File: config.mk
export PLATFORM = ihp-sg13g2
export DESIGN_NAME = dct2_4x4_seq_flat
export DESIGN_NICKNAME = d
export VERILOG_FILES = /design/src/rtl/dct2_4x4_seq_if.sv /design/src/rtl/dct2_4x4_seq.sv /design/src/flat_wrapper.sv
export SDC_FILE = /design/constraint.sdc
export NUM_CORES = 1
export LEC_CHECK = 0
export ABC_AREA = 1
export BUFFER_PORTS_ARGS = -buffer_cell sg13g2_buf_2
export CAP_MARGIN = 25
export CELL_PAD_IN_SITES_DETAIL_PLACEMENT = 1
export CELL_PAD_IN_SITES_GLOBAL_PLACEMENT = 2
export CORE_MARGIN = 25
export CORE_UTILIZATION = 27
export CTS_BUF_LIST = sg13g2_buf_8
export DETAILED_ROUTE_END_ITERATION = 12
export GPL_ROUTABILITY_DRIVEN = 0
export HOLD_SLACK_MARGIN = 0.12
export PLACE_DENSITY = 0.68
export RECOVER_POWER = 50
export SETUP_SLACK_MARGIN = 0.2
export SLEW_MARGIN = 20
export SYNTH_ARGS = -nofsm -noshare
export SYNTH_HDL_FRONTEND = slang
export SYNTH_SLANG_ARGS = --single-unit
File: constraint.sdc
create_clock -name clk -period 5.21 [get_ports clk]
set_input_delay 0.521 -clock clk [delete_from_list [all_inputs] [get_ports clk]]
set_output_delay 0.521 -clock clk [all_outputs]
set_load 0.02 [all_outputs]
File: src/rtl/dct2_4x4_seq_if.sv
// rtl/dct2_4x4_seq_if.sv - row-in / coefficient-column-out stream bundle for dct2_4x4_seq
interface dct2_4x4_seq_if;
    logic               in_valid;
    logic               in_ready;
    logic signed [11:0] in_data [0:3];
    logic               out_valid;
    logic               out_ready;
    logic signed [19:0] out_data [0:3];
    logic [1:0]         out_col;
    logic               out_last;
    logic               busy;

    modport master (
        output in_valid, in_data, out_ready,
        input  in_ready, out_valid, out_data, out_col, out_last, busy
    );

    modport slave (
        input  in_valid, in_data, out_ready,
        output in_ready, out_valid, out_data, out_col, out_last, busy
    );
endinterface

File: src/rtl/dct2_4x4_seq.sv
// rtl/dct2_4x4_seq.sv - 4x4 DCT-II with one shared 4-point core, row pass then column pass
module dct2_4_1 (
    input  logic signed [11:0] x_i  [0:3],
    output logic signed [19:0] ye_o [0:1],
    output logic signed [19:0] yo_o [0:1]
);
    logic signed [19:0] s0, s1, d0, d1;

    always_comb begin
        s0 = 20'(x_i[0]) + 20'(x_i[3]);
        s1 = 20'(x_i[1]) + 20'(x_i[2]);
        d0 = 20'(x_i[0]) - 20'(x_i[3]);
        d1 = 20'(x_i[1]) - 20'(x_i[2]);
        ye_o[0] = (s0 + s1) * 20'sd64;
        ye_o[1] = (s0 - s1) * 20'sd64;
        yo_o[0] = d0 * 20'sd83 + d1 * 20'sd36;
        yo_o[1] = d0 * 20'sd36 - d1 * 20'sd83;
    end
endmodule

module dct2_4x4_seq (
    input  logic           clk,
    input  logic           rst,
    dct2_4x4_seq_if.slave  io
);
    typedef enum logic {ST_ROW, ST_COL} state_e;

    state_e             state_q;
    logic [1:0]         row_cnt_q;
    logic [2:0]         col_cnt_q;
    logic signed [11:0] buf_q [0:3][0:3];
    logic               in_ready_q;
    logic               out_valid_q;
    logic               out_last_q;
    logic               busy_q;
    logic [1:0]         out_col_q;
    logic signed [19:0] out_data_q [0:3];

    logic signed [11:0] core_x  [0:3];
    logic signed [19:0] core_ye [0:1];
    logic signed [19:0] core_yo [0:1];
    logic signed [19:0] coef    [0:3];
    logic               issue;
    logic               out_hs;

    function automatic logic signed [11:0] round_sat(input logic signed [19:0] y);
        logic signed [20:0] r;
        r = (21'(y) + 21'sd128) >>> 8;
        if (r > 21'sd2047)
            return 12'sd2047;
        else if (r < -21'sd2048)
            return -12'sd2048;
        else
            return r[11:0];
    endfunction

    // Row pass transforms the live input; column pass replays the transpose buffer.
    always_comb begin
        for (int n = 0; n < 4; n++) begin
            core_x[n] = (state_q == ST_ROW) ? io.in_data[n] : buf_q[n][col_cnt_q[1:0]];
        end
    end

    dct2_4_1 u_core (
        .x_i  (core_x),
        .ye_o (core_ye),
        .yo_o (core_yo)
    );

    assign coef[0] = core_ye[0];
    assign coef[1] = core_yo[0];
    assign coef[2] = core_ye[1];
    assign coef[3] = core_yo[1];

    assign out_hs = out_valid_q && io.out_ready;
    assign issue  = (state_q == ST_COL) && !col_cnt_q[2] && (!out_valid_q || io.out_ready);

    always_ff @(posedge clk) begin
        if (rst) begin
            state_q     <= ST_ROW;
            row_cnt_q   <= '0;
            col_cnt_q   <= '0;
            in_ready_q  <= 1'b1;
            out_valid_q <= 1'b0;
            out_col_q   <= '0;
            out_last_q  <= 1'b0;
            busy_q      <= 1'b0;
            for (int k = 0; k < 4; k++) begin
                out_data_q[k] <= '0;
            end
        end else begin
            case (state_q)
                ST_ROW: begin
                    if (io.in_valid && in_ready_q) begin
                        for (int j = 0; j < 4; j++) begin
                            buf_q[row_cnt_q][j] <= round_sat(coef[j]);
                        end
                        busy_q    <= 1'b1;
                        row_cnt_q <= row_cnt_q + 2'd1;
                        if (row_cnt_q == 2'd3) begin
                            state_q    <= ST_COL;
                            col_cnt_q  <= '0;
                            in_ready_q <= 1'b0;
                        end
                    end
                end
                ST_COL: begin
                    // A new column may be loaded on the same edge the previous one is taken.
                    if (issue) begin
                        for (int k = 0; k < 4; k++) begin
                            out_data_q[k] <= coef[k];
                        end
                        out_col_q   <= col_cnt_q[1:0];
                        out_last_q  <= (col_cnt_q == 3'd3);
                        out_valid_q <= 1'b1;
                        col_cnt_q   <= col_cnt_q + 3'd1;
                    end else if (out_hs) begin
                        out_valid_q <= 1'b0;
                    end
                    if (out_hs && out_last_q) begin
                        state_q     <= ST_ROW;
                        out_valid_q <= 1'b0;
                        busy_q      <= 1'b0;
                        in_ready_q  <= 1'b1;
                        col_cnt_q   <= '0;
                    end
                end
                default: state_q <= ST_ROW;
            endcase
        end
    end

    assign io.in_ready  = in_ready_q;
    assign io.out_valid = out_valid_q;
    assign io.out_data  = out_data_q;
    assign io.out_col   = out_col_q;
    assign io.out_last  = out_last_q;
    assign io.busy      = busy_q;
endmodule

File: src/flat_wrapper.sv
// flat-port wrapper written by rule: the top's interface ports become plain ports
module dct2_4x4_seq_flat 
  (clk, rst, io_in_valid, io_in_data, io_out_ready, io_in_ready, io_out_valid, io_out_data, io_out_col, io_out_last, io_busy);
  dct2_4x4_seq_if io_i ();
  input  logic clk;
  input  logic rst;
  input wire logic [$bits(io_i.in_valid)-1:0] io_in_valid;
  input wire logic [$bits(io_i.in_data)-1:0] io_in_data;
  input wire logic [$bits(io_i.out_ready)-1:0] io_out_ready;
  output wire logic [$bits(io_i.in_ready)-1:0] io_in_ready;
  output wire logic [$bits(io_i.out_valid)-1:0] io_out_valid;
  output wire logic [$bits(io_i.out_data)-1:0] io_out_data;
  output wire logic [$bits(io_i.out_col)-1:0] io_out_col;
  output wire logic [$bits(io_i.out_last)-1:0] io_out_last;
  output wire logic [$bits(io_i.busy)-1:0] io_busy;
  assign io_i.in_valid = io_in_valid;
  assign io_i.in_data = {>>{io_in_data}};
  assign io_i.out_ready = io_out_ready;
  assign io_in_ready = io_i.in_ready;
  assign io_out_valid = io_i.out_valid;
  assign io_out_data = {>>{io_i.out_data}};
  assign io_out_col = io_i.out_col;
  assign io_out_last = io_i.out_last;
  assign io_busy = io_i.busy;
  dct2_4x4_seq u_core (.clk(clk), .rst(rst), .io(io_i));
endmodule
=== After elaboration in Yosys (flattened, before gate mapping) ===
Memory sizes are Yosys's and may differ from the RTL's.
Cells that the tools add are included.

* Register bits: 80
* RAM bits: 192
* Input port bits: 52
* Output and inout bits: 86
* Logic and storage cells: 122
* Memories kept: 1

{| class="wikitable"
|+ Memories
! memory !! depth !! bits a word !! read ports !! clocked after memory_dff !! write ports !! RTL line !! source
|-
| u_core.buf_q || 4 || 48 || 4 || 0 || 1 || dct2_4x4_seq.sv:31 || <nowiki>logic signed [11:0] buf_q [0:3][0:3];</nowiki>
|}

* Add/sub/neg operators: 14
* Multipliers: 4
* Order comparisons: 9
* Eq/ne operators: 6
* Multiplexer cells: 59
* Bitwise operators: 2
* Reduce and logical (&&, ||, !) cells: 15

{| class="wikitable"
|+ Operators by type and width
! kind !! number
|-
| $mux 12 || 32
|-
| $bmux 12 s2 || 4
|-
| $add 20x9->21 const B || 4
|-
| $gt 13x12->1 const B || 4
|-
| $lt 13x12->1 const B || 4
|-
| $mul 13x8->20 const B || 2
|-
| $mul 13x5->18 const B || 2
|-
| $add 12x12->13 || 2
|-
| $sub 12x12->13 || 2
|-
| $add 20x20->20 || 1
|-
| $sub 20x20->20 || 1
|-
| $mux 1 || 15
|-
| $add 13x13->14 || 1
|-
| $sub 13x13->14 || 1
|-
| $mux 3 || 4
|-
| $reduce_and 2->1 || 4
|-
| $pmux 1 s2 || 3
|-
| $pmux 3 s2 || 1
|-
| $reduce_and 3->1 || 2
|-
| $logic_and 1x1->1 || 5
|-
| $ne 2x1->1 const B || 2
|-
| $add 3x1->3 const B || 1
|-
| $eq 3x2->1 const B || 1
|-
| $ge 3x3->1 const B || 1
|-
| other kinds (9) || 10
|}

=== Depth between registers and ports, before layout ===
Gate-level depths: netlist of the first run.

* Depth after elaboration: 15
* Depth in mapped cells: 59
* Mapped depth without buffers: 56

=== Hierarchy ===
Synthesis of the first run repeated with hierarchy kept, for this count alone.

* Cells, all modules: 3103
* Area, all modules: 39016.9 µm²

{| class="wikitable"
|+ Modules (own cells, without submodules)
! module !! times used !! cells each !! area an instance (µm²) !! seq. area each (µm²)
|-
| dct2_4x4_seq || 1 || 1595 || 25009.7 || 13912.8
|-
| dct2_4_1 || 1 || 1508 || 14007.2 || 0.0
|}

=== Least setup slack after synthesis of the first run ===
Ideal clock, no wire load.

* Path type: register -> register
* Start point: reg u_core.col_cnt_q[0]
* End point: mem u_core.buf_q[0][35] (netlist name)
* Setup time: 119 ps
* Arrival time: 3883 ps
* Required time: 5091 ps
* Setup slack: 1209 ps
* Cell stages (with the launch flop): 51
* Buffers on the path: 7
* Period minus slack after synthesis: 4001 ps
* Cells stage by stage: dfrbpq_1 > buf_16 > inv_4 > buf_16 > buf_16 > nand2_1 > nand3_1 > nand3_1 > a21oi_2 > xor2_1 > nand2_2 > nand2_1 > nand2_2 > nand2_2 > nand2_2 > nand2_2 > nand2_2 > nand2_2 > (+15 left out) > a21oi_1 > o21ai_1 > xor2_1 > inv_1 > nor2_2 > nor2b_2 > inv_1 > nor2_2 > nand2_2 > nor2_2 > inv_2 > nor2_2 > nand2b_2 > nor2_1 > nand2_2 > buf_8 > nand3_1 > nand2_2

* Word-level cells in the longest chain between the ends: 15
* Elaborated cells on any way between the ends: 30
* Those cells by class: add/sub: 4; mul: 2; order compare: 2; mux: 21; bitwise: 1

{| class="wikitable"
|+ Ends and longest elaborated chain
! item !! RTL line !! source
|-
| from (decl) || dct2_4x4_seq.sv:30 || <nowiki>logic [2:0] col_cnt_q;</nowiki>
|-
| from (signal assigned) || dct2_4x4_seq.sv:116 || <nowiki>col_cnt_q <= col_cnt_q + 3'd1;</nowiki>
|-
| $not 2->3 (implied by the code) * || dct2_4x4_seq.sv:60 || <nowiki>core_x[n] = (state_q == ST_ROW) ? io.in_data[n] : buf_q[n][col_cnt_q[1:0]];</nowiki>
|-
| $bmux 12 s2 || dct2_4x4_seq.sv:60 ||
|-
| $mux 12 (implied by the code) (2 in series) || dct2_4x4_seq.sv:60 ||
|-
| $mux 12 || dct2_4x4_seq.sv:60 ||
|-
| $sub 12x12->13 (on tied branches) || dct2_4x4_seq.sv:12, dct2_4x4_seq.sv:13 ||
|-
| $mul 13x8->20 / $mul 13x5->18 (equally long branches) || dct2_4x4_seq.sv:16 || <nowiki>yo_o[0] = d0 * 20'sd83 + d1 * 20'sd36;</nowiki>
|-
| $add 20x20->20 * || dct2_4x4_seq.sv:16 ||
|-
| $add 20x9->21 * || dct2_4x4_seq.sv:48 || <nowiki>r = (21'(y) + 21'sd128) >>> 8;</nowiki>
|-
| $lt 13x12->1 || dct2_4x4_seq.sv:51 || <nowiki>else if (r < -21'sd2048)</nowiki>
|-
| $mux 12 || dct2_4x4_seq.sv:51 ||
|-
| $mux 12 * || dct2_4x4_seq.sv:49 || <nowiki>if (r > 21'sd2047)</nowiki>
|-
| $mux 12 * || dct2_4x4_seq.sv:94 || <nowiki>if (io.in_valid && in_ready_q) begin</nowiki>
|-
| $mux 12 * || dct2_4x4_seq.sv:92 || <nowiki>case (state_q)</nowiki>
|-
| $mux 12 * || dct2_4x4_seq.sv:79 || <nowiki>if (rst) begin</nowiki>
|-
| to (decl) || dct2_4x4_seq.sv:31 ||
|}

Every way passes the cells marked *; elsewhere a longest branch is shown, timed or not. The select of a mux whose other input is x is not followed.

=== Worst setup path in the final report of the first run ===
* Start point: reg u_core.col_cnt_q[1]
* End point: mem u_core.buf_q[1][11] (netlist name)

* Word-level cells in the longest chain between the ends: 15
* Elaborated cells on any way between the ends: 30
* Those cells by class: add/sub: 4; mul: 2; order compare: 2; mux: 21; bitwise: 1

{| class="wikitable"
|+ Ends and longest elaborated chain
! item !! RTL line !! source
|-
| $not 2->3 (implied by the code) * || dct2_4x4_seq.sv:60 ||
|-
| $bmux 12 s2 || dct2_4x4_seq.sv:60 ||
|-
| $mux 12 (implied by the code) (2 in series) || dct2_4x4_seq.sv:60 ||
|-
| $mux 12 || dct2_4x4_seq.sv:60 ||
|-
| $sub 12x12->13 (on tied branches) || dct2_4x4_seq.sv:13, dct2_4x4_seq.sv:12 ||
|-
| $mul 13x8->20 / $mul 13x5->18 (equally long branches) || dct2_4x4_seq.sv:17 || <nowiki>yo_o[1] = d0 * 20'sd36 - d1 * 20'sd83;</nowiki>
|-
| $sub 20x20->20 * || dct2_4x4_seq.sv:17 ||
|-
| $add 20x9->21 * || dct2_4x4_seq.sv:48 ||
|-
| $lt 13x12->1 || dct2_4x4_seq.sv:51 ||
|-
| $mux 12 || dct2_4x4_seq.sv:51 ||
|-
| $mux 12 * || dct2_4x4_seq.sv:49 ||
|-
| $mux 12 * || dct2_4x4_seq.sv:94 ||
|-
| $mux 12 * || dct2_4x4_seq.sv:92 ||
|-
| $mux 12 * || dct2_4x4_seq.sv:79 ||
|}

Marks and branches as above.

==> results of run 1 <==
[worst max-delay path, delay by kind of cell (launching register included)]
kind / cells / cell delay [ns]
AO/OA/AOI/OAI: 3 / 0.30
XOR/XNOR: 6 / 0.92
buffers and inverters: 6 / 0.64
flip-flops: 1 / 0.24
AND/OR/NAND/NOR: 33 / 2.52
[kinds of logic after synthesis]
group | Yosys count
xor gates and xnor gates | 287
muxes | 36
AOI/OAI and AO/OA | 522
DFF | 271
buffers and inverters | 514
other | 2
and+or+nand+nor | 1453
[metrics by stage]
| step | util (%) | area (sq um) | setup WS (ns) | TNS, ns | cells |
|---|---|---|---|---|---|
| 6_report | 31.4 | 45200 | 0.482 | 0 | 3787 |
| 3_5_place_dp | 29.4 | 42300 | -0.0504 | -0.430 | 3574 |
| 2_1_floorplan | - | 41300 | 1.21 | 0 | 3366 |
| 5_1_grt | 31.4 | 45200 | 0.0243 | 0 | 3786 |
| 3_3_place_gp | 29.4 | 42300 | 0.00466 | 0 | 3574 |
| 4_1_cts | 30.4 | 43700 | 0.202 | 0 | 3643 |
[Yosys cell counts, types with 20 or more instances]
cell type,instances,area [sq um]
xnor2_1,198,2870
buf_1,95,689
and2_1,31,281
a22oi_1,22,239
buf_2,23,209
nand3_1,241,2190
buf_4,23,334
nand2b_1,147,1330
nor2_1,310,2250
dfrbpq_1,271,13300
nand2_1,484,3510
a21o_1,20,254
xor2_1,89,1290
nor2b_1,46,417
mux2_1,36,653
inv_1,326,1770
buf_8,23,543
nand2_2,131,1430
o21ai_1,146,1320
a21oi_1,303,2750
[flip-flops by register name (all words and copies together) (netlist names), 2 cells and up]
name and count:
u_core.row_cnt_q 2, u_core.buf_q 192, u_core.io.out_col 2, u_core.col_cnt_q 3, u_core.io.out_data 67
[routing by layer]
layer	track usage, %	wire, um
Metal2	17.6	58800
Metal4	0	1110
Metal3	12.1	47700
Metal5	0	2
[cell usage in the layout, fill, tap and decap left out, types with 31 or more instances in the layout]
master,n
and2_1,31
inv_1,318
xnor2_1,198
nand3_1,241
tiehi,271
nor2_1,296
buf_8,60
nand2_2,186
buf_2,104
mux2_1,36
nor2b_1,42
o21ai_1,146
nand2b_1,145
dfrbpq_1,268
buf_1,408
xor2_1,89
a21oi_1,288
nand2_1,429
[area by class of cell]
class | instances | area (sq um)
Fill cell | 11100 | 98700
Clock buffer | 49 | 1160
Antenna cell | 1 | 5.44
Tie cell | 283 | 2050
Multi-Input combinational cell | 2298 | 22300
Timing Repair Buffer | 536 | 4380
Inverter | 345 | 1980
Clock inverter | 4 | 30.8
Sequential cell | 271 | 13300
[timing repair]
action | 4_1_cts | 5_1_grt
setup endpoints to repair | 45 | 128
setup buffers | 16 | 143
pin swaps | 10 | 140
resized for setup | 11 | 148
[worst max-delay path by stage]
stage	startpoint	end	slack (ns)	cells after the start
3_3_place_gp	u_core.col_cnt_q[1]$_SDFFE_PP0P_	u_core.buf_q[3][31]$_DFFE_PP_	0.005	39
4_1_cts	u_core.col_cnt_q[0]$_SDFFE_PP0P_	u_core.buf_q[1][10]$_DFFE_PP_	0.20	49
6_report	u_core.col_cnt_q[1]$_SDFFE_PP0P_	u_core.buf_q[1][11]$_DFFE_PP_	0.48	48
3_5_place_dp	u_core.col_cnt_q[1]$_SDFFE_PP0P_	u_core.buf_q[1][31]$_DFFE_PP_	-0.05	37
2_1_floorplan	u_core.col_cnt_q[0]$_SDFFE_PP0P_	u_core.buf_q[0][35]$_DFFE_PP_	1.21	50
5_1_grt	u_core.col_cnt_q[1]$_SDFFE_PP0P_	u_core.buf_q[3][10]$_DFFE_PP_	0.02	47
==> summary.md, run 1 <==
| Metric | Value |
|---|---|
| Post-synthesis simple-gate area fraction | `between 30 and 40%` |
| DR WL/cell | `between 20 and 30 um` |
| Flop2flop setup slack | `around 0.48 ns` |
| DRT iter0 DRCs | `854` |
| Max cap viols | `0` |
| PortBufs | `about 130` |
| Mux share of post-synthesis cell area | `1.67%` |
| Die width | `431 um` |
| Skew-Pair Late Insertion Delay | `about 0.32 ns` |
| Area delta synth->final | `15.3%` |
| Slowest stage cell on the critical path | `dfrbpq_2` |
| Post-CTS Hold Fix Bufs | `0` |
| Critical Path AT | `roughly 4.9 ns` |
| CTS tree | `built` |
| Worst rel slew slack | `around 63%` |
| Worst Path Required | `~5.4 ns` |
| Vias | `20500` |
| FP Rows | `100` |
| XOR/XNOR Fraction of Synth Area | `10.6%` |
| Die area | `186000 sq um` |
| Crit path capture type | `register` |
| DR vias/cell | `between 5 and 6` |
| Critical Path Start Type | `register` |
| Largest net degree at the start of global routing | `9` |
| CTS Sinks | `271` |
| Min Hold Slack | `between 0.2 and 0.3 ns` |
| Final setup fails | `0` |
| Sequential element share of the synthesized area | `between 30% and 40%` |
| Core Area | `144000 sq um` |
| Distinct cells, synth | `36` |
| Slew Viols, Final | `0` |
| Die height | `about 430 um` |
| # Taps | `0` |
| #FFs+latches synth | `between 200 and 300` |
| DP HPWL | `slightly above 90 mm` |
| CTS Buffer Depth | `3` |
| CTS clk-pin slew, worst paths | `0.03 ns` |
| Ratio of cells with drive above 1 in the final layout | `12.5%` |
| Top_reg_cell synth | `dfrbpq_1` |
| Status | `completed` |
| Pre-antenna DRT Iters | `5` |
| Drt drc | `0` |
| Final Skew | `about 0.013 ns` |
| Worst-Margin Slew | `0.920 ns` |
| Min-Delay Path Class | `reg2reg` |
| Final Hold Viols | `0` |
| Root buf cell | `buf_8` |
| Reg2reg start | `u_core.col_cnt_q[1]$_SDFFE_PP0P_` |
| Vias in the first global route | `roughly 21000` |
| Cells after Synth | `3085` |
| Largest family of logic cells by synthesized area | `simple AND/OR/NAND/NOR gates` |
| Total global-route track usage | `7.31%` |
| Final period util | `between 90% and 100%` |
| Highest Clock Rate | `between 200 and 250 MHz` |
| RSZ-0062 raised after global routing | `yes` |
| Synthesis Warnings | `1` |
| Max-fanout violation count | `0` |
| Io pins | `around 140` |
| Crit Path Max Fanout | `6` |
| R2R cell count | `48` |
| Number of H-tree levels | `3` |
| Mean post-synth cell area | `around 13 sq um` |
| Syn Std Cell Area | `slightly below 40000 sq um` |
| Hold path start | `u_core.buf_q[1][11]$_DFFE_PP_` |
| CTS Buf Count | `44` |
| Final ANT Viol Nets | `0` |
| Worst reg2reg endpoint | `u_core.buf_q[1][11]$_DFFE_PP_` |
| Initial Utilization | `a little over a quarter` |
| Layout Nets | `3831` |
| Initial antenna violation count | `1` |
| Setup Crit Path Kind | `reg2reg` |
| Worst Hold Endpoint | `u_core.buf_q[1][11]$_DFFE_PP_` |
| Remaining Overflow, GRT | `0` |
| Max stage delay on crit path | `0.24 ns` |
| First-pass GRT wire length | `approximately 160 mm` |
| Final Critical Period | `4.73 ns` |
| Final wirelength | `about 110 mm` |
| Hold path cells | `2` |
| Compound-Gate Fraction of Synth Area | `between 10% and 20%` |
| CP dominant cell by count | `nand2_2` |
Power of run 1 is left out: the tool's default activity adds up to more than one toggle a clock period on the data nets, which glitch-free logic cannot reach.
==> run 2: changes to the inputs <==
Settings changed: REMOVE_ABC_BUFFERS from default to 1.
==> run 2 against run 1 <==
Effect of this change: count of clock-buffer cells in the layout stayed put; wire length is 8.0% lower; sequential share of layout area rose by 0.64 points; utilization shrank 0.67 points; non-clock buffer count down 88; critical endpoint is now u_core.buf_q[3][35]$_DFFE_PP_; highest routed layer is now Metal4.
==> summary.md, run 2 (synthesis gave the netlist of run 1 again) <==
| Metric | Value |
|---|---|
| Status | `completed` |
| Area delta synth->final | `12.8%` |
| Sequential cell area | `13300 sq um` |
| Fill cells | `around 11000` |
| Total global-route track usage | `6.82%` |
| Post-Layout Cell Count | `~3700` |
| PortBufs | `about 130` |
| DRT iter0 DRCs | `691` |
| Die width | `between 400 and 500 um` |
| Commonest cells after routing, fill and taps aside | `nand2_1 (469), buf_1 (323), inv_1 (321), nor2_1 (306), a21oi_1 (295)` |
| Ratio of cells with drive above 1 in the final layout | `about 11%` |
| Initial antenna violation count | `0` |
| Die height | `about 430 um` |
| Placed Cells | `between 3000 and 4000` |
| Crit path capture type | `register` |
| FP Rows | `100` |
| Die area | `186000 sq um` |
| Final period util | `around nine tenths` |
| Max-fanout violation count | `0` |
| Final setup fails | `0` |
| CP dominant cell by count | `nand2_2` |
| DR vias/cell | `approximately 5.3` |
| Setup Crit Path Kind | `reg2reg` |
| Crit Path Max Fanout | `8` |
| Min-Delay Path Class | `reg2reg` |
| R2R cell count | `52` |
| Io pins | `roughly 140` |
| RSZ-0062 raised after global routing | `yes` |
| DR WL/cell | `26.8 um` |
| Setup TNS | `0 ns` |
| Hold path start | `u_core.io.busy$_SDFFE_PP0P_` |
| Max FFs per register | `roughly 190` |
| Final Hold Viols | `0` |
| Vias in the first global route | `between 20000 and 25000` |
| Min Hold Slack | `between 0.2 and 0.3 ns` |
| Final wirelength | `slightly below 100 mm` |
| Worst Path Required | `approximately 5.4 ns` |
| Critical path startpoint | `u_core.col_cnt_q[0]$_SDFFE_PP0P_` |
| CTS Buf Count | `43` |
| Slowest stage cell on the critical path | `dfrbpq_2` |
| CTS Sinks | `roughly 270` |
| Max stage delay on crit path | `between 0.2 and 0.3 ns` |
| # Taps | `0` |
| Commonest non-fill, non-tap cell in the layout | `nand2_1` |
| Final Critical Period | `4.66 ns` |
| Worst-Margin Slew | `between 1 and 1.5 ns` |
| Core Area | `roughly 140000 sq um` |
| First-pass GRT wire length | `approximately 150 mm` |
| Vias | `between 15000 and 20000` |
| Highest Clock Rate | `around 210 MHz` |
| Flop2flop setup slack | `around 0.55 ns` |
| Skew-Pair Late Insertion Delay | `around 0.33 ns` |
| Number of H-tree levels | `3` |
| Multi-input gate area | `between 20000 and 25000 sq um` |
| Worst Hold Endpoint | `u_core.io.busy$_SDFFE_PP0P_` |
| Most flop-heavy register | `u_core.buf_q` |
| Drt drc | `0` |
| Pre-antenna DRT Iters | `4` |
| Layout Utilization | `a little under a third` |
| Final ANT Viol Nets | `0` |
| Hold path cells | `2` |
| Diode count | `0` |
| CTS clk-pin slew, worst paths | `0.03 ns` |
| Worst reg2reg endpoint | `u_core.buf_q[3][35]$_DFFE_PP_` |
| Initial Utilization | `between 20% and 30%` |
| Final Skew | `0.0181 ns` |
| Critical Path Start Type | `register` |
| CTS tree | `built` |
| Root buf cell | `buf_8` |
| Worst rel slew slack | `57.1%` |
| Largest net degree at the start of global routing | `9` |
| DP HPWL | `approximately 84 mm` |
| Remaining Overflow, GRT | `0` |
| Layout Nets | `about 3700` |
| Slew Viols, Final | `0` |
| CTS Buffer Depth | `3` |
| Max cap viols | `0` |
| Reg2reg start | `u_core.col_cnt_q[0]$_SDFFE_PP0P_` |
| Critical Path AT | `between 4 and 5 ns` |
-- run 2: cell types whose count changed in the layout (fill, tap and decap cells not counted), sizes merged --
cell       before  now
antennanp       1    0
inv           349  346
buf           585  497
-- run 2: worst max path at each step --
stage / endpoint / slack (ns) / cells past startpoint
final: u_core.buf_q[3][35]$_DFFE_PP_ / 0.55 / 52
after global routing: u_core.buf_q[0][33]$_DFFE_PP_ / 0.04 / 46
after CTS: u_core.buf_q[0][33]$_DFFE_PP_ / 0.21 / 45
after detailed placement: u_core.buf_q[0][10]$_DFFE_PP_ / -0.10 / 39
after global placement: u_core.buf_q[2][8]$_DFFE_PP_ / 0.005 / 37
after floorplan: u_core.buf_q[0][10]$_DFFE_PP_ / 0.18 / 42
-- run 2: final cells by class --
cell class | instances | area share [%]
multi-input combinational | 2298 | 49.9
timing repair buffer | 448 | 8.35
clock buffer | 49 | 2.61
sequential | 271 | 30.0
clock inverter | 1 | 0.0123
tie | 283 | 4.64
inverter | 345 | 4.44
-- run 2: metal layers --
metal	routed length, um	up-vias	track usage [%]
Metal1	-	10900	-
Metal2	52400	8723	15.8
Metal3	46200	64	11.9
Metal4	465	0	0
Metal5	0	-	0
-- run 2: metrics by stage --
| stage | area [sq um] | worst slack [ns] |
|---|---|---|
| 3_5_place_dp | 42200 | -0.104 |
| 5_1_grt | 44300 | 0.0403 |
| 2_1_floorplan | 39300 | 0.177 |
| 3_3_place_gp | 42200 | 0.00463 |
| 4_1_cts | 43500 | 0.206 |
| 6_report | 44300 | 0.554 |
-- run 2: critical path: cells and delay by family (launching register included) --
| kind | cells | cell delay (ns) |
|---|---|---|
| flops | 1 | 0.25 |
| compound gates | 2 | 0.21 |
| buf+inv | 9 | 0.83 |
| xor+xnor | 2 | 0.31 |
| simple gates | 39 | 2.98 |
-- run 2: what timing repair did --
item / 4_1_cts / 5_1_grt
pin swaps: 12 / 52
gates resized for setup: 11 / 70
setup buffers: 17 / 76
hold buffers: 0 / 0
gates cloned: 0 / 0
setup endpoints to repair: 41 / 115
Power of run 2 is left out for the same reason.
==> run 3: changes to the inputs <==
Settings changed: PLACE_DENSITY 0.68 to 0.7.
==> run 3 against run 2 <==
Effect of this change: via count grew 2.6%; wire length grew 0.69%; register-to-register slack lost 0.08 ns; count of clock-buffer cells in the layout is the same; final cell count grew 2.2%; sequential share of layout area shrank 0.57 points; cell area grew 1.9%; die area is the same; critical path depth shrank 1; clock skew shrank 0.0037 ns; critical path type unchanged; largest cell class unchanged; highest routed layer is now Metal5.
==> summary.md, run 3 (synthesis gave the netlist of run 1 again) <==
| Metric | Value |
|---|---|
| Most flop-heavy register | `u_core.buf_q` |
| Critical Path Start Type | `register` |
| Core Area | `between 100000 and 150000 sq um` |
| Remaining Overflow, GRT | `0` |
| PortBufs | `around 130` |
| Max stage delay on crit path | `around 0.30 ns` |
| Metal3 WL | `45.5 mm` |
| First-pass GRT wire length | `roughly 150 mm` |
| Crit path capture type | `register` |
| Flop2flop setup slack | `roughly 0.47 ns` |
| Sequential cell area | `13300 sq um` |
| Max cap viols | `0` |
| Reg2reg start | `u_core.state_q$_SDFF_PP0_` |
| Critical path startpoint | `u_core.state_q$_SDFF_PP0_` |
| DP HPWL | `between 80 and 90 mm` |
| Fill cells | `around 11000` |
| CTS Buf Count | `44` |
| Slowest stage cell on the critical path | `dfrbpq_1` |
| Largest net degree at the start of global routing | `9` |
| Highest Clock Rate | `211 MHz` |
| Root buf cell | `buf_8` |
| Critical Path AT | `between 4 and 5 ns` |
| Worst rel slew slack | `a little under three quarters` |
| Max-fanout violation count | `0` |
| Crit Path Max Fanout | `8` |
| Final period util | `just over 90%` |
| Status | `completed` |
| DR vias/cell | `5.36` |
| # Taps | `0` |
| Worst reg2reg endpoint | `u_core.buf_q[2][34]$_DFFE_PP_` |
| R2R cell count | `51` |
| CTS Sinks | `~270` |
| Area delta synth->final | `15.0%` |
| Setup Crit Path Kind | `reg2reg` |
| Wire length on Metal4 | `approximately 720 um` |
| Highest layer used for signal routing | `Metal5` |
| Ratio of cells with drive above 1 in the final layout | `a little under an eighth` |
| Commonest non-fill, non-tap cell in the layout | `nand2_1` |
| Diode count | `0` |
| Die height | `431 um` |
| CP dominant cell by count | `nand2_2` |
| Number of H-tree levels | `3` |
| Multi-input gate area | `22200 sq um` |
| Drt drc | `0` |
| Commonest cells after routing, fill and taps aside | `nand2_1 (450), buf_1 (393), inv_1 (320), nor2_1 (301), a21oi_1 (290)` |
| Worst-Margin Slew | `0.704 ns` |
| Vias | `roughly 20000` |
| Io pins | `between 100 and 150` |
| Final setup fails | `0` |
| Pre-antenna DRT Iters | `5` |
| Initial Utilization | `27.3%` |
| Final Hold Viols | `0` |
| Final Critical Period | `4.74 ns` |
| RSZ-0062 raised after global routing | `no` |
| FP Rows | `100` |
| Die width | `about 430 um` |
| Final Skew | `0.0144 ns` |
| Final Cell Area | `about 45000 sq um` |
| Skew-Pair Late Insertion Delay | `between 0.3 and 0.4 ns` |
| CTS Buffer Depth | `3` |
| Final ANT Viol Nets | `0` |
| DRT iter0 DRCs | `around 720` |
| CTS tree | `built` |
| Final wirelength | `99.8 mm` |
| CP Capture Point | `u_core.buf_q[2][34]$_DFFE_PP_` |
| Vias in the first global route | `approximately 21000` |
| Max FFs per register | `192` |
| Worst Path Required | `about 5.4 ns` |
| Min-Delay Path Class | `reg2reg` |
| Total global-route track usage | `under 10%` |
| Post-CTS Hold Fix Bufs | `0` |
| Initial antenna violation count | `0` |
| Die area | `about 190000 sq um` |
| Metal2 Wirelength | `around 53 mm` |
| Layout Nets | `~3800` |
| Setup TNS | `0 ns` |
| Slew Viols, Final | `0` |
| Placed instance area | `approximately 43000 sq um` |
| CTS clk-pin slew, worst paths | `roughly 0.04 ns` |
| DR WL/cell | `roughly 26 um` |
## run 3: cell count changes in the layout (fill, tap and decap cells not counted), moves of 5 or more
cell | previous run | this run
buf_1 | 323 | 393
nand2_1 | 469 | 450
nand2_2 | 146 | 165
buf_4 | 13 | 27
buf_2 | 102 | 95
a21oi_1 | 295 | 290
a21oi_2 | 20 | 25
nor2_1 | 306 | 301
nor2_2 | 19 | 24
## run 3: worst min-delay path by stage
stage,startpoint,slack [ns],endpoint,depth (start not counted)
floorplan,u_core.buf_q[0][11]$_DFFE_PP_,0.27,u_core.buf_q[0][11]$_DFFE_PP_,2
global placement,u_core.io.out_col[1]$_SDFFE_PP0P_,0.28,u_core.io.out_col[1]$_SDFFE_PP0P_,2
detailed placement,u_core.io.out_col[1]$_SDFFE_PP0P_,0.29,u_core.io.out_col[1]$_SDFFE_PP0P_,2
CTS,u_core.buf_q[0][11]$_DFFE_PP_,0.30,u_core.buf_q[0][11]$_DFFE_PP_,2
global route,u_core.buf_q[1][2]$_DFFE_PP_,0.32,u_core.buf_q[1][2]$_DFFE_PP_,2
finish,u_core.buf_q[0][11]$_DFFE_PP_,0.29,u_core.buf_q[0][11]$_DFFE_PP_,2
## run 3: repair_timing
item                       4_1_cts  5_1_grt
setup buffers                    5      108
resized for setup                8      119
pin swaps                        4       93
setup endpoints to repair       40      115
## run 3: critical path: cells and delay by family (launching register included)
family | cells | cell delay [ns]
AND/OR/NAND/NOR | 35 | 2.64
buffers and inverters | 11 | 1.00
AO/OA/AOI/OAI | 4 | 0.50
flip-flops | 1 | 0.30
XOR/XNOR | 1 | 0.16
## run 3: cell type report
cell class / instances / share of cell area, %
flip-flops and latches: 271 / 29.4
clock buffers: 49 / 2.56
repair buffers: 527 / 9.73
multi-input cells: 2298 / 49.3
inverters: 345 / 4.37
clock inverters: 4 / 0.0684
tie cells: 283 / 4.55
## run 3: stage by stage
stage | utilization [%] | worst slack [ns] | cells | hold WS (ns)
CTS | 30.5 | 0.206 | 3669 | 0.301
detailed placement | 29.7 | 0.0517 | 3611 | 0.290
finish | 31.4 | 0.471 | 3777 | 0.295
floorplan | - | 0.177 | 3197 | 0.272
global placement | 29.7 | 0.122 | 3611 | 0.279
global route | 31.4 | 0.0715 | 3777 | 0.315
## run 3: per-layer routing
| layer | GRT usage, % | vias up |
|---|---|---|
| Metal2 | 15.9 | 9021 |
| Metal5 | 0 | - |
| Metal4 | 0.0359 | 3 |
| Metal3 | 11.6 | 111 |
| Metal1 | - | 11100 |
Power of run 3 is left out for the same reason.
